===== config.mk =====
export PLATFORM = asap7
export DESIGN_NAME = xor_parity_stream
export DESIGN_NICKNAME = d
export VERILOG_FILES = /design/src/rtl/xor_parity_pkg.sv /design/src/rtl/xor_gate.sv /design/src/rtl/xor_reduce.sv /design/src/rtl/xor_parity_stream.sv
export SDC_FILE = /design/constraint.sdc
export NUM_CORES = 1
export LEC_CHECK = 0
export BUFFER_PORTS_ARGS = -buffer_cell BUFx4_ASAP7_75t_R
export CORE_MARGIN = 0.75
export CORE_UTILIZATION = 55
export CORNER = TC
export CTS_BUF_LIST = BUFx8_ASAP7_75t_R
export CTS_CLUSTER_DIAMETER = 8
export DETAILED_ROUTE_END_ITERATION = 8
export PLACE_DENSITY = 0.84
export SETUP_SLACK_MARGIN = 10.0
export SLEW_MARGIN = 10
export SYNTH_ARGS = -nofsm -noshare
export SYNTH_HDL_FRONTEND = slang
export SYNTH_SLANG_ARGS = --single-unit

===== constraint.sdc =====
# times in ps, capacitances in fF
create_clock -name clk -period 268 [get_ports clk]
set_input_delay 13.4 -clock clk [delete_from_list [all_inputs] [get_ports clk]]
set_output_delay 13.4 -clock clk [all_outputs]
set_load 0.5 [all_outputs]

===== src/rtl/xor_parity_pkg.sv =====
// Shared types and helpers for the xor_parity_stream block.
package xor_parity_pkg;

  typedef enum logic [1:0] {
    IDLE,
    ACCUM,
    HOLD
  } state_t;

  // Width needed to hold a beat count in the range 0..max_beats.
  function automatic int cnt_width(input int max_beats);
    return $clog2(max_beats + 1);
  endfunction

endpackage


===== src/rtl/xor_gate.sv =====
// Two-input XOR gate, the leaf cell of the reduction trees.
module xor_gate (
  input  logic a,
  input  logic b,
  output logic y
);

  assign y = a ^ b;

endmodule


===== src/rtl/xor_reduce.sv =====
// WIDTH-bit XOR reduction built as a balanced binary tree of xor_gate cells.
// Depth is ceil(log2(WIDTH)); a 1-bit input passes straight through.
module xor_reduce #(
  parameter int WIDTH = 8
) (
  input  logic [WIDTH-1:0] data,
  output logic             parity
);

  generate
    if (WIDTH == 1) begin : g_leaf
      assign parity = data[0];
    end else begin : g_node
      // Lower half takes the extra bit so both subtrees stay balanced.
      localparam int LO_W = (WIDTH + 1) / 2;
      localparam int HI_W = WIDTH - LO_W;

      logic lo_par;
      logic hi_par;

      xor_reduce #(.WIDTH(LO_W)) u_lo (
        .data   (data[LO_W-1:0]),
        .parity (lo_par)
      );

      xor_reduce #(.WIDTH(HI_W)) u_hi (
        .data   (data[WIDTH-1:LO_W]),
        .parity (hi_par)
      );

      xor_gate u_xor (
        .a (lo_par),
        .b (hi_par),
        .y (parity)
      );
    end
  endgenerate

endmodule


===== src/rtl/xor_parity_stream.sv =====
// Streaming frame parity engine: XOR-reduces each accepted beat, accumulates
// across a frame terminated by in_last, then presents parity, saturating beat
// count and overflow flag until the downstream handshake.
// Optional checker mode: define XOR_PARITY_STREAM_CHECK_EN to add in_pchk /
// out_err, comparing the computed frame parity against a received check bit.
module xor_parity_stream
  import xor_parity_pkg::*;
#(
  parameter int WIDTH     = 8,
  parameter int ODD       = 0,
  parameter int MAX_BEATS = 16,
  localparam int CW       = cnt_width(MAX_BEATS)
) (
  input  logic             clk,
  input  logic             rst,
  input  logic             in_valid,
  output logic             in_ready,
  input  logic [WIDTH-1:0] in_data,
  input  logic             in_last,
  output logic             out_valid,
  input  logic             out_ready,
  output logic             out_parity,
  output logic [CW-1:0]    out_beats,
`ifdef XOR_PARITY_STREAM_CHECK_EN
  input  logic             in_pchk,
  output logic             out_err,
`endif
  output logic             out_overflow
);

  localparam logic [CW-1:0] CNT_MAX = CW'(MAX_BEATS);
  localparam logic [CW-1:0] CNT_ONE = CW'(1);
  localparam logic          ODD_BIT = (ODD != 0);

  state_t          state;
  state_t          state_nxt;
  logic            acc;
  logic            acc_nxt;
  logic [CW-1:0]   cnt;
  logic [CW-1:0]   cnt_nxt;
  logic            ovf;
  logic            ovf_nxt;
  logic            beat_par;
  logic            accept;
  logic            take_last;

  xor_reduce #(.WIDTH(WIDTH)) u_reduce (
    .data   (in_data),
    .parity (beat_par)
  );

  // Ready depends on state only, so there is no combinational path from out_ready.
  assign in_ready  = (state != HOLD);
  assign accept    = in_valid && in_ready;
  assign take_last = accept && in_last;

  // Next-state and next accumulator values for the current beat.
  always_comb begin
    state_nxt = state;
    acc_nxt   = acc;
    cnt_nxt   = cnt;
    ovf_nxt   = ovf;
    case (state)
      IDLE: begin
        if (accept) begin
          acc_nxt   = beat_par;
          cnt_nxt   = CNT_ONE;
          ovf_nxt   = 1'b0;
          state_nxt = in_last ? HOLD : ACCUM;
        end
      end
      ACCUM: begin
        if (accept) begin
          acc_nxt = acc ^ beat_par;
          cnt_nxt = (cnt == CNT_MAX) ? cnt : cnt + CNT_ONE;
          ovf_nxt = ovf | (cnt == CNT_MAX);
          if (in_last) begin
            state_nxt = HOLD;
          end
        end
      end
      HOLD: begin
        if (out_ready) begin
          state_nxt = IDLE;
        end
      end
      default: begin
        state_nxt = IDLE;
      end
    endcase
  end

  // FSM state register.
  always_ff @(posedge clk) begin
    if (rst) begin
      state <= IDLE;
    end else begin
      state <= state_nxt;
    end
  end

  // Running frame accumulator, beat counter and overflow flag.
  always_ff @(posedge clk) begin
    if (rst) begin
      acc <= 1'b0;
      cnt <= '0;
      ovf <= 1'b0;
    end else begin
      acc <= acc_nxt;
      cnt <= cnt_nxt;
      ovf <= ovf_nxt;
    end
  end

  // Result registers: captured from the final beat's values, held until handshake.
  always_ff @(posedge clk) begin
    if (rst) begin
      out_valid    <= 1'b0;
      out_parity   <= 1'b0;
      out_beats    <= '0;
      out_overflow <= 1'b0;
`ifdef XOR_PARITY_STREAM_CHECK_EN
      out_err      <= 1'b0;
`endif
    end else if (take_last) begin
      out_valid    <= 1'b1;
      out_parity   <= acc_nxt ^ ODD_BIT;
      out_beats    <= cnt_nxt;
      out_overflow <= ovf_nxt;
`ifdef XOR_PARITY_STREAM_CHECK_EN
      out_err      <= (acc_nxt ^ ODD_BIT) != in_pchk;
`endif
    end else if ((state == HOLD) && out_ready) begin
      out_valid    <= 1'b0;
    end
  end

endmodule

==> results.toml, run 1 <==
[status]
status = "complete, no violations"

[power_and_ir_drop]
net-switching-power_uw = 52.2
peakVddDrop_uv = 6040
power_leakage_uw = 0.0152
power.internal_uw = 144
p_comb_share_pct = 23.4
power_frac_seq_pct = 43.7
switching_share_pct = 26.6
p_per_area_nw_per_um2 = 11200
p_clk_share_pct = 32.9

[setup_path]
worstPathRequired_ps = 302
r2r_cells = 4
cp_max_fo = 9
critPathKind = "flip-flop to flip-flop"
rr_startpoint = "state[1]$_SDFFE_PP0P_"
crit_path_start_kind = "flip-flop"
r2r_setup_slack_ps = 37
reg2reg_to = "out_parity$_SDFFE_PP0P_"
crit_arrival_ps = 265
worst_setup_path_end_kind = "flip-flop"

[cts]
clk_latency_ps = 44
htree_levels = 1
cts_buffer_depth = 2
tritoncts = "done"
cts_made_buffers = 3
cts_sinks = 17
clkSlewWorstSetupHoldPaths_ps = 14
ctsResizeCount = 0
cts-root-buf = "BUFx8"

[yosys]
ys_types = 26
synthXorXnorAreaFrac_pct = 8.56
synth_comb_area_leader = "compound AO/OA/AOI/OAI gates"
yosys.area_share.simple_pct = 23.2
synth_area_leaders = "DFFHQNx1 (36%), INVx1 (5.4%), AO21x1 (5.1%)"
ys.flop_type = "DFFHQNx1"
synth_compound_area_share_pct = 24.1
synth.largest_area_cell = "DFFHQNx1"
ys_async_sr_fraction_pct = 0
synth-seq-area-share_pct = 35.9
avgSynthCellArea_um2 = 0.128
synthAdderAreaFrac_pct = 0
syn_inst = 108
synth.top_cells.by_count = "DFFHQNx1 (17), INVx1 (17), AO21x1 (8)"
yosysWarningCount = 1
syn_nets = 121
synth_area_um2 = 13.8
synth_top_area_share_pct = 35.9
ys_seq_elements = 17

[timing]
fmax_ghz = 4.33
max_slew.worst_pin.slew_ps = 81.8
slew_headroom_pct = 74.4
hold_violations = 0
period_share_pct = 86.1
layout_setup_ws_ps = 37.3
setup_viol_count_final = 0
fin_crit_ps = 231
finalMaxSlewViolations = 0
finClkSkew_ps = 1.77
rsz0062_at_grt = "false"
setup_tns_ps = 0

[die]
fp-row-count = 18
start_util_pct = 57.1
die_y_um = 6.51
num_io_pins = 22
die_area_um2 = 42.3
die_x_um = 6.51
core-area_um2 = 24.1

[placed_design]
place_area_um2 = 16.9
place.gp.congestion = 0.518
io_buffers = 21
dp_hpwl_um = 173
dp_slack_ps = 33.4
dp_cells = 163

[route]
avgViaCountPerCell = 5.92
route.detailed.drc = 0
wl_um = 232
vias = 994
ant_nets = 0
drtIter0Drc = 18
wl_per_cell_um = 1.38
drt-pass1-iter-count = 2

[finish]
syn_to_final_growth_pct = 26.8
final_nets = 146
drive_above_1_share_pct = 34.8
layout.cells.non_filler = 168
fin_util_pct = 72.5
diodes = 0
finalInstanceArea_um2 = 17.5

[global_routing]
overflow = 0
grt_max_degree = 14
grt_pass1_wl_um = 396
grt_pass1_vias = 953
track_usage_pct = 7.50

[hold_path]
hp-start = "out_ready"
min_to = "state[1]$_SDFFE_PP0P_"
hold_depth = 3
min_path_type = "primary input to flip-flop"

[flow_run]
cap_viol_max_count = 0
==> state kept, by name, indices dropped and copies added, names as in the netlist <==
register,cells
out_valid,1
out_beats,5
out_overflow,1
acc,1
state,2
ovf,1
cnt,5
out_parity,1
==> per-layer routing <==
layer	global-route usage, %	wire (µm)	vias to the layer above
M1	-	-	406
M3	14.7	113	54
M7	0	0	-
M2	15.6	88	519
M6	0	0	0
M5	3.35	8	0
M4	3.23	23	15
==> cell families after synthesis <==
| group | Yosys count |
|---|---|
| AO/OA/AOI/OAI | 29 |
| flip-flops | 17 |
| AND/OR/NAND/NOR | 33 |
| buffers and inverters | 22 |
| XOR/XNOR | 7 |
==> area by class of cell <==
| cell class | count | area (µm²) |
|---|---|---|
| timing repair buffer | 25 | 2.48 |
| tap | 36 | 1.05 |
| inverter | 17 | 0.744 |
| sequential | 17 | 4.96 |
| fill | 134 | 6.65 |
| multi-input combinational | 69 | 7.70 |
| clock buffer | 3 | 0.525 |
| clock inverter | 1 | 0.0437 |
==> how the worst max path moves through the flow <==
stage / start / endpoint / cells past startpoint
floorplan: state[1]$_SDFFE_PP0P_ / out_parity$_SDFFE_PP0P_ / 5
global placement: state[1]$_SDFFE_PP0P_ / out_parity$_SDFFE_PP0P_ / 4
detailed placement: state[1]$_SDFFE_PP0P_ / out_parity$_SDFFE_PP0P_ / 4
CTS: state[1]$_SDFFE_PP0P_ / out_parity$_SDFFE_PP0P_ / 4
global route: state[1]$_SDFFE_PP0P_ / out_parity$_SDFFE_PP0P_ / 4
finish: state[1]$_SDFFE_PP0P_ / out_parity$_SDFFE_PP0P_ / 4
==> critical path: stages (launching register included) <==
cell	delay (ps)
DFFHQNx1	65
INVx1	31
AO21x1	53
OR5x1	37
AND4x2	34
==> cells in the final DEF, fill, tap and decap left out, types with 2 or more instances in the layout <==
cell type,instances
BUFx4,21
INVx1,18
DFFHQNx1,17
AO21x1,8
AND2x2,6
OA21x2,6
NAND2x1,6
AOI21x1,6
OR4x1,5
NOR2x1,4
XNOR2x1,4
AND3x1,3
OAI21x1,3
OR3x1,3
XNOR2x2,3
BUFx8,3
BUFx3,3
AND4x1,2
AOI211x1,2
==> timing repair <==
action	CTS	global route
setup buffers	0	0
endpoints found under the hold margin	2	0
hold buffers	1	0
==> power by group through the flow <==
stage	clock (µW)	combinational, µW	sequential (µW)
finish	64.6	45.9	85.8
CTS	64.3	46.0	85.8
floorplan	0	33.7	86.8
global route	67.0	48.0	86.2
global placement	0	44.9	87.9
detailed placement	0	45.6	87.9
==> through the flow <==
step           power [µW]  hold slack, ps
2_1_floorplan         121            22.6
3_3_place_gp          133            46.1
3_5_place_dp          134            46.6
4_1_cts               196            3.40
5_1_grt               201            3.25
6_report              196            3.22
(Power assumes the default switching activity.)
==> inputs of run 2 (changes only) <==
Clock period 268 ps to 280 ps, I/O delays scaled along.
==> results.toml, run 2 (same netlist as run 1, synthesis figures left out) <==
[status]
status = "complete, no violations"

[die]
start_util_pct = 57.1
core-area_um2 = 24.1
die_x_um = 6.51
num_io_pins = 22
fp-row-count = 18
die_area_um2 = 42.3
die_y_um = 6.51

[finish]
final_nets = 145
drive_above_1_share_pct = 35.1
reg_top3 = "cnt x5, out_beats x5, state x2"
fill_cells = 136
diodes = 0
fin_util_pct = 72.2
syn_to_final_growth_pct = 26.3
final_cell_mix = "BUFx4 (21), INVx1 (17), DFFHQNx1 (17)"
final_common_cell = "BUFx4"

[timing]
fmax_ghz = 4.40
finClkSkew_ps = 1.45
setup_tns_ps = 0
period_share_pct = 81.2
holdWs_ps = 3.82
finalMaxSlewViolations = 0
rsz0062_at_grt = "false"
layout_setup_ws_ps = 52.7
fin_crit_ps = 227
slew_headroom_pct = 73.8
max_slew.worst_pin.slew_ps = 83.9
setup_viol_count_final = 0
hold_violations = 0

[placed_design]
io_buffers = 21
place.gp.congestion = 0.516
dp_slack_ps = 46.6
dp_hpwl_um = 167

[setup_path]
path_buf_inv = 1
worst_setup_path_end_kind = "flip-flop"
critPathKind = "flip-flop to flip-flop"
critPathTopFamily = "simple AND/OR/NAND/NOR gates"
cp_cell_sequence = "INVx1, AO21x1, OR5x1, AND4x2"
cp_slowest_cell = "DFFHQNx1"
cp_max_fo = 9
crit_path_start_kind = "flip-flop"
slowest_delay_ps = 65
crit_arrival_ps = 261
worstPathRequired_ps = 314

[power_and_ir_drop]
power_leakage_uw = 0.0151
power.total_uw = 188
peakVddDrop_uv = 5580
p_per_area_nw_per_um2 = 10800

[route]
drt-pass1-iter-count = 3
m3WireLength_um = 108
wl_m2_um = 79
ant_nets = 0
drtIter0Drc = 28
vias = 966
route.detailed.drc = 0
wl_per_cell_um = 1.32
avgViaCountPerCell = 5.78
wl_m4_um = 24
wl_um = 220

[global_routing]
track_usage_pct = 7.20
grt_max_degree = 14
grt_pass1_vias = 964
overflow = 0
grt_pass1_wl_um = 380

[cts]
tritoncts = "done"
htree_levels = 1
cts_sinks = 17
clkSlewWorstSetupHoldPaths_ps = 14
clk_latency_ps = 44
cts_made_buffers = 3
cts-root-buf = "BUFx8"
cts_buffer_depth = 2

[hold_path]
min_path_type = "primary input to flip-flop"

[flow_run]
cap_viol_max_count = 0
[run 2: changes by cell type in the layout (fill, tap and decap cells not counted)]
cell	delta
INVx2	+1
INVx1	-1
BUFx3	-1
[run 2: through the flow]
stage          instance area (µm²)  cells
2_1_floorplan                 13.8    108
3_3_place_gp                  16.8    162
3_5_place_dp                  16.8    162
4_1_cts                       17.4    167
5_1_grt                       17.4    167
6_report                      17.4    167
[run 2: metal layers]
layer	track usage (%)	share of wire [%]
M2	14.5	36
M3	14.2	49
M4	3.93	11
M5	2.72	3.6
M6	0	0
M7	0	0
[run 2: final timing paths]
check | depth (start not counted) | endpoint | start | slack (ps)
min reg2reg | 2 | out_valid$_SDFFE_PP0P_ | out_valid$_SDFFE_PP0P_ | 67
max reg2reg | 4 | out_parity$_SDFFE_PP0P_ | state[1]$_SDFFE_PP0P_ | 53
max | 4 | out_parity$_SDFFE_PP0P_ | state[1]$_SDFFE_PP0P_ | 53
min | 3 | state[1]$_SDFFE_PP0P_ | out_ready | 4
[run 2: tightest hold or removal path: cells and delay by family]
kind            cells  cell delay [ps]
compound gates      1                8
simple gates        1               18
buf+inv             1               20
[run 2: where the power goes]
part	switching, µW	internal (µW)	total, µW
Clock	25.3	37.3	62.7
Combinational	20.1	22.3	42.4
Sequential	4.63	78.1	82.7
[run 2: repair_timing]
| item | CTS | global route |
|---|---|---|
| setup buffers | 0 | 0 |
| hold endpoints to repair | 2 | 0 |
| hold buffers | 1 | 0 |
| resized for setup | 0 | 0 |
| endpoints found under the setup margin | 0 | 0 |
[run 2: final cells by class]
| cell class | count | area (µm²) | share of cell area [%] |
|---|---|---|---|
| Clock buffer | 3 | 0.525 | 3.01 |
| Sequential cell | 17 | 4.96 | 28.5 |
| Tap cell | 36 | 1.05 | 6.03 |
| Multi-Input combinational cell | 69 | 7.70 | 44.2 |
| Timing Repair Buffer | 24 | 2.39 | 13.7 |
| Clock inverter | 1 | 0.0583 | 0.335 |
| Inverter | 17 | 0.744 | 4.27 |
==> inputs of run 3 (changes only) <==
Clock period 280 ps to 230 ps, I/O delays scaled along.
==> results.toml, run 3 (same netlist as run 1, synthesis figures left out) <==
[setup_path]
critPathKind = "flip-flop to flip-flop"
cp_max_fo = 6
cp_slowest_cell = "DFFHQNx2"
slowest_delay_ps = 73
cp_cell_sequence = "INVx2, AO21x1, OR5x1, AND4x2"
r2r_cells = 4
crit_arrival_ps = 245
worst_setup_path_end_kind = "flip-flop"
worstPathRequired_ps = 263
crit_path_start_kind = "flip-flop"

[cts]
clkSlewWorstSetupHoldPaths_ps = 14
cts_buffer_depth = 2
htree_levels = 1
clk_latency_ps = 44
cts_sinks = 17
cts_made_buffers = 3
cts-root-buf = "BUFx8"
tritoncts = "done"

[timing]
period_share_pct = 92.2
hold_violations = 0
setup_viol_count_final = 0
slew_headroom_pct = 82.5
fin_crit_ps = 212
setup_tns_ps = 0
finClkSkew_ps = 1.53
finalMaxSlewViolations = 0
fmax_ghz = 4.72
rsz0062_at_grt = "false"
max_slew.worst_pin.slew_ps = 56.0

[route]
ant_nets = 0
wl_um = 222
vias = 959
drt-pass1-iter-count = 3
avgViaCountPerCell = 5.54
wl_per_cell_um = 1.28
drtIter0Drc = 21
route.detailed.drc = 0

[power_and_ir_drop]
power_leakage_uw = 0.0160
p_per_area_nw_per_um2 = 12800
peakVddDrop_uv = 6920

[finish]
fill_cells = 125
final_common_cell = "BUFx4"
multi_input_area_um2 = 7.76
reg_top3 = "cnt x5, out_beats x5, state x2"
final_nets = 151
final_cell_mix = "BUFx4 (21), DFFHQNx1 (16), INVx1 (15)"
diodes = 0
layout.cells.non_filler = 173
drive_above_1_share_pct = 40.9
syn_to_final_growth_pct = 30.8
seq_area_um2 = 4.97

[global_routing]
grt_pass1_vias = 974
grt_pass1_wl_um = 395
track_usage_pct = 7.52
overflow = 0
grt_max_degree = 14

[die]
num_io_pins = 22
start_util_pct = 57.1
die_area_um2 = 42.3
die_x_um = 6.51
die_y_um = 6.51
fp-row-count = 18
core-area_um2 = 24.1

[hold_path]
min_path_type = "primary input to flip-flop"
hold_depth = 2

[flow_run]
cap_viol_max_count = 0

[placed_design]
dp_cells = 166
dp_hpwl_um = 185
io_buffers = 21
place.gp.congestion = 0.495

[status]
status = "complete, no violations"
-- run 3: timing repair --
item | 4_1_cts | 5_1_grt
endpoints found under the setup margin | 0 | 3
setup buffers | 0 | 1
endpoints found under the hold margin | 8 | 1
hold buffers | 1 | 1
gates resized for setup | 0 | 3
-- run 3: cell type report --
| type | count | area share (%) |
|---|---|---|
| multi-input combinational | 69 | 43.0 |
| sequential | 17 | 27.6 |
| inverter | 17 | 4.28 |
| timing repair buffer | 30 | 16.1 |
| clock inverter | 1 | 0.323 |
| tap | 36 | 5.82 |
| clock buffer | 3 | 2.91 |
-- run 3: per-layer routing --
| metal | GRT usage, % | wire length (µm) | share of wire [%] | up-vias |
|---|---|---|---|---|
| M7 | 0 | 0 | 0 | - |
| M6 | 0 | 0 | 0 | 0 |
| M2 | 14.5 | 80 | 36 | 488 |
| M1 | - | - | - | 416 |
| M5 | 3.66 | 11 | 5.0 | 0 |
| M4 | 3.93 | 15 | 6.8 | 15 |
| M3 | 14.9 | 113 | 51 | 40 |
-- run 3: where the power goes --
part / internal [µW] / switching (µW) / total (µW)
sequential: 95.1 / 4.77 / 99.9
clock: 45.4 / 30.2 / 75.7
combinational: 29.6 / 26.1 / 55.7
total: 170 / 61.1 / 231
-- run 3: through the flow --
stage                     area, µm²  util, %  hold slack (ps)  total power [µW]  setup slack [ps]
after floorplan                13.8        -             20.7               141              10.7
after global placement         17.1     71.0             44.0               156              14.2
after detailed placement       17.1     71.0             44.8               157              8.37
final                          18.0     74.7             3.46               231              18.0
after global routing           18.0     74.7             3.50               238              12.6
after CTS                      17.8     73.7            0.132               231              12.7
-- run 3: worst paths after layout --
check,startpoint,end,slack [ps]
setup / recovery,state[1]$_SDFFE_PP0P_,out_parity$_SDFFE_PP0P_,18
hold reg to reg,out_beats[4]$_SDFFE_PP0P_,out_beats[4]$_SDFFE_PP0P_,67
setup reg to reg,state[1]$_SDFFE_PP0P_,out_parity$_SDFFE_PP0P_,18
hold / removal,in_valid,state[0]$_SDFFE_PP0P_,3
-- run 3: worst max-delay path, delay by kind of cell, from the launching register on --
family,cells,cell delay (ps)
DFF,1,73
and+or+nand+nor,2,66
buffers and inverters,1,20
AOI/OAI and AO/OA,1,40
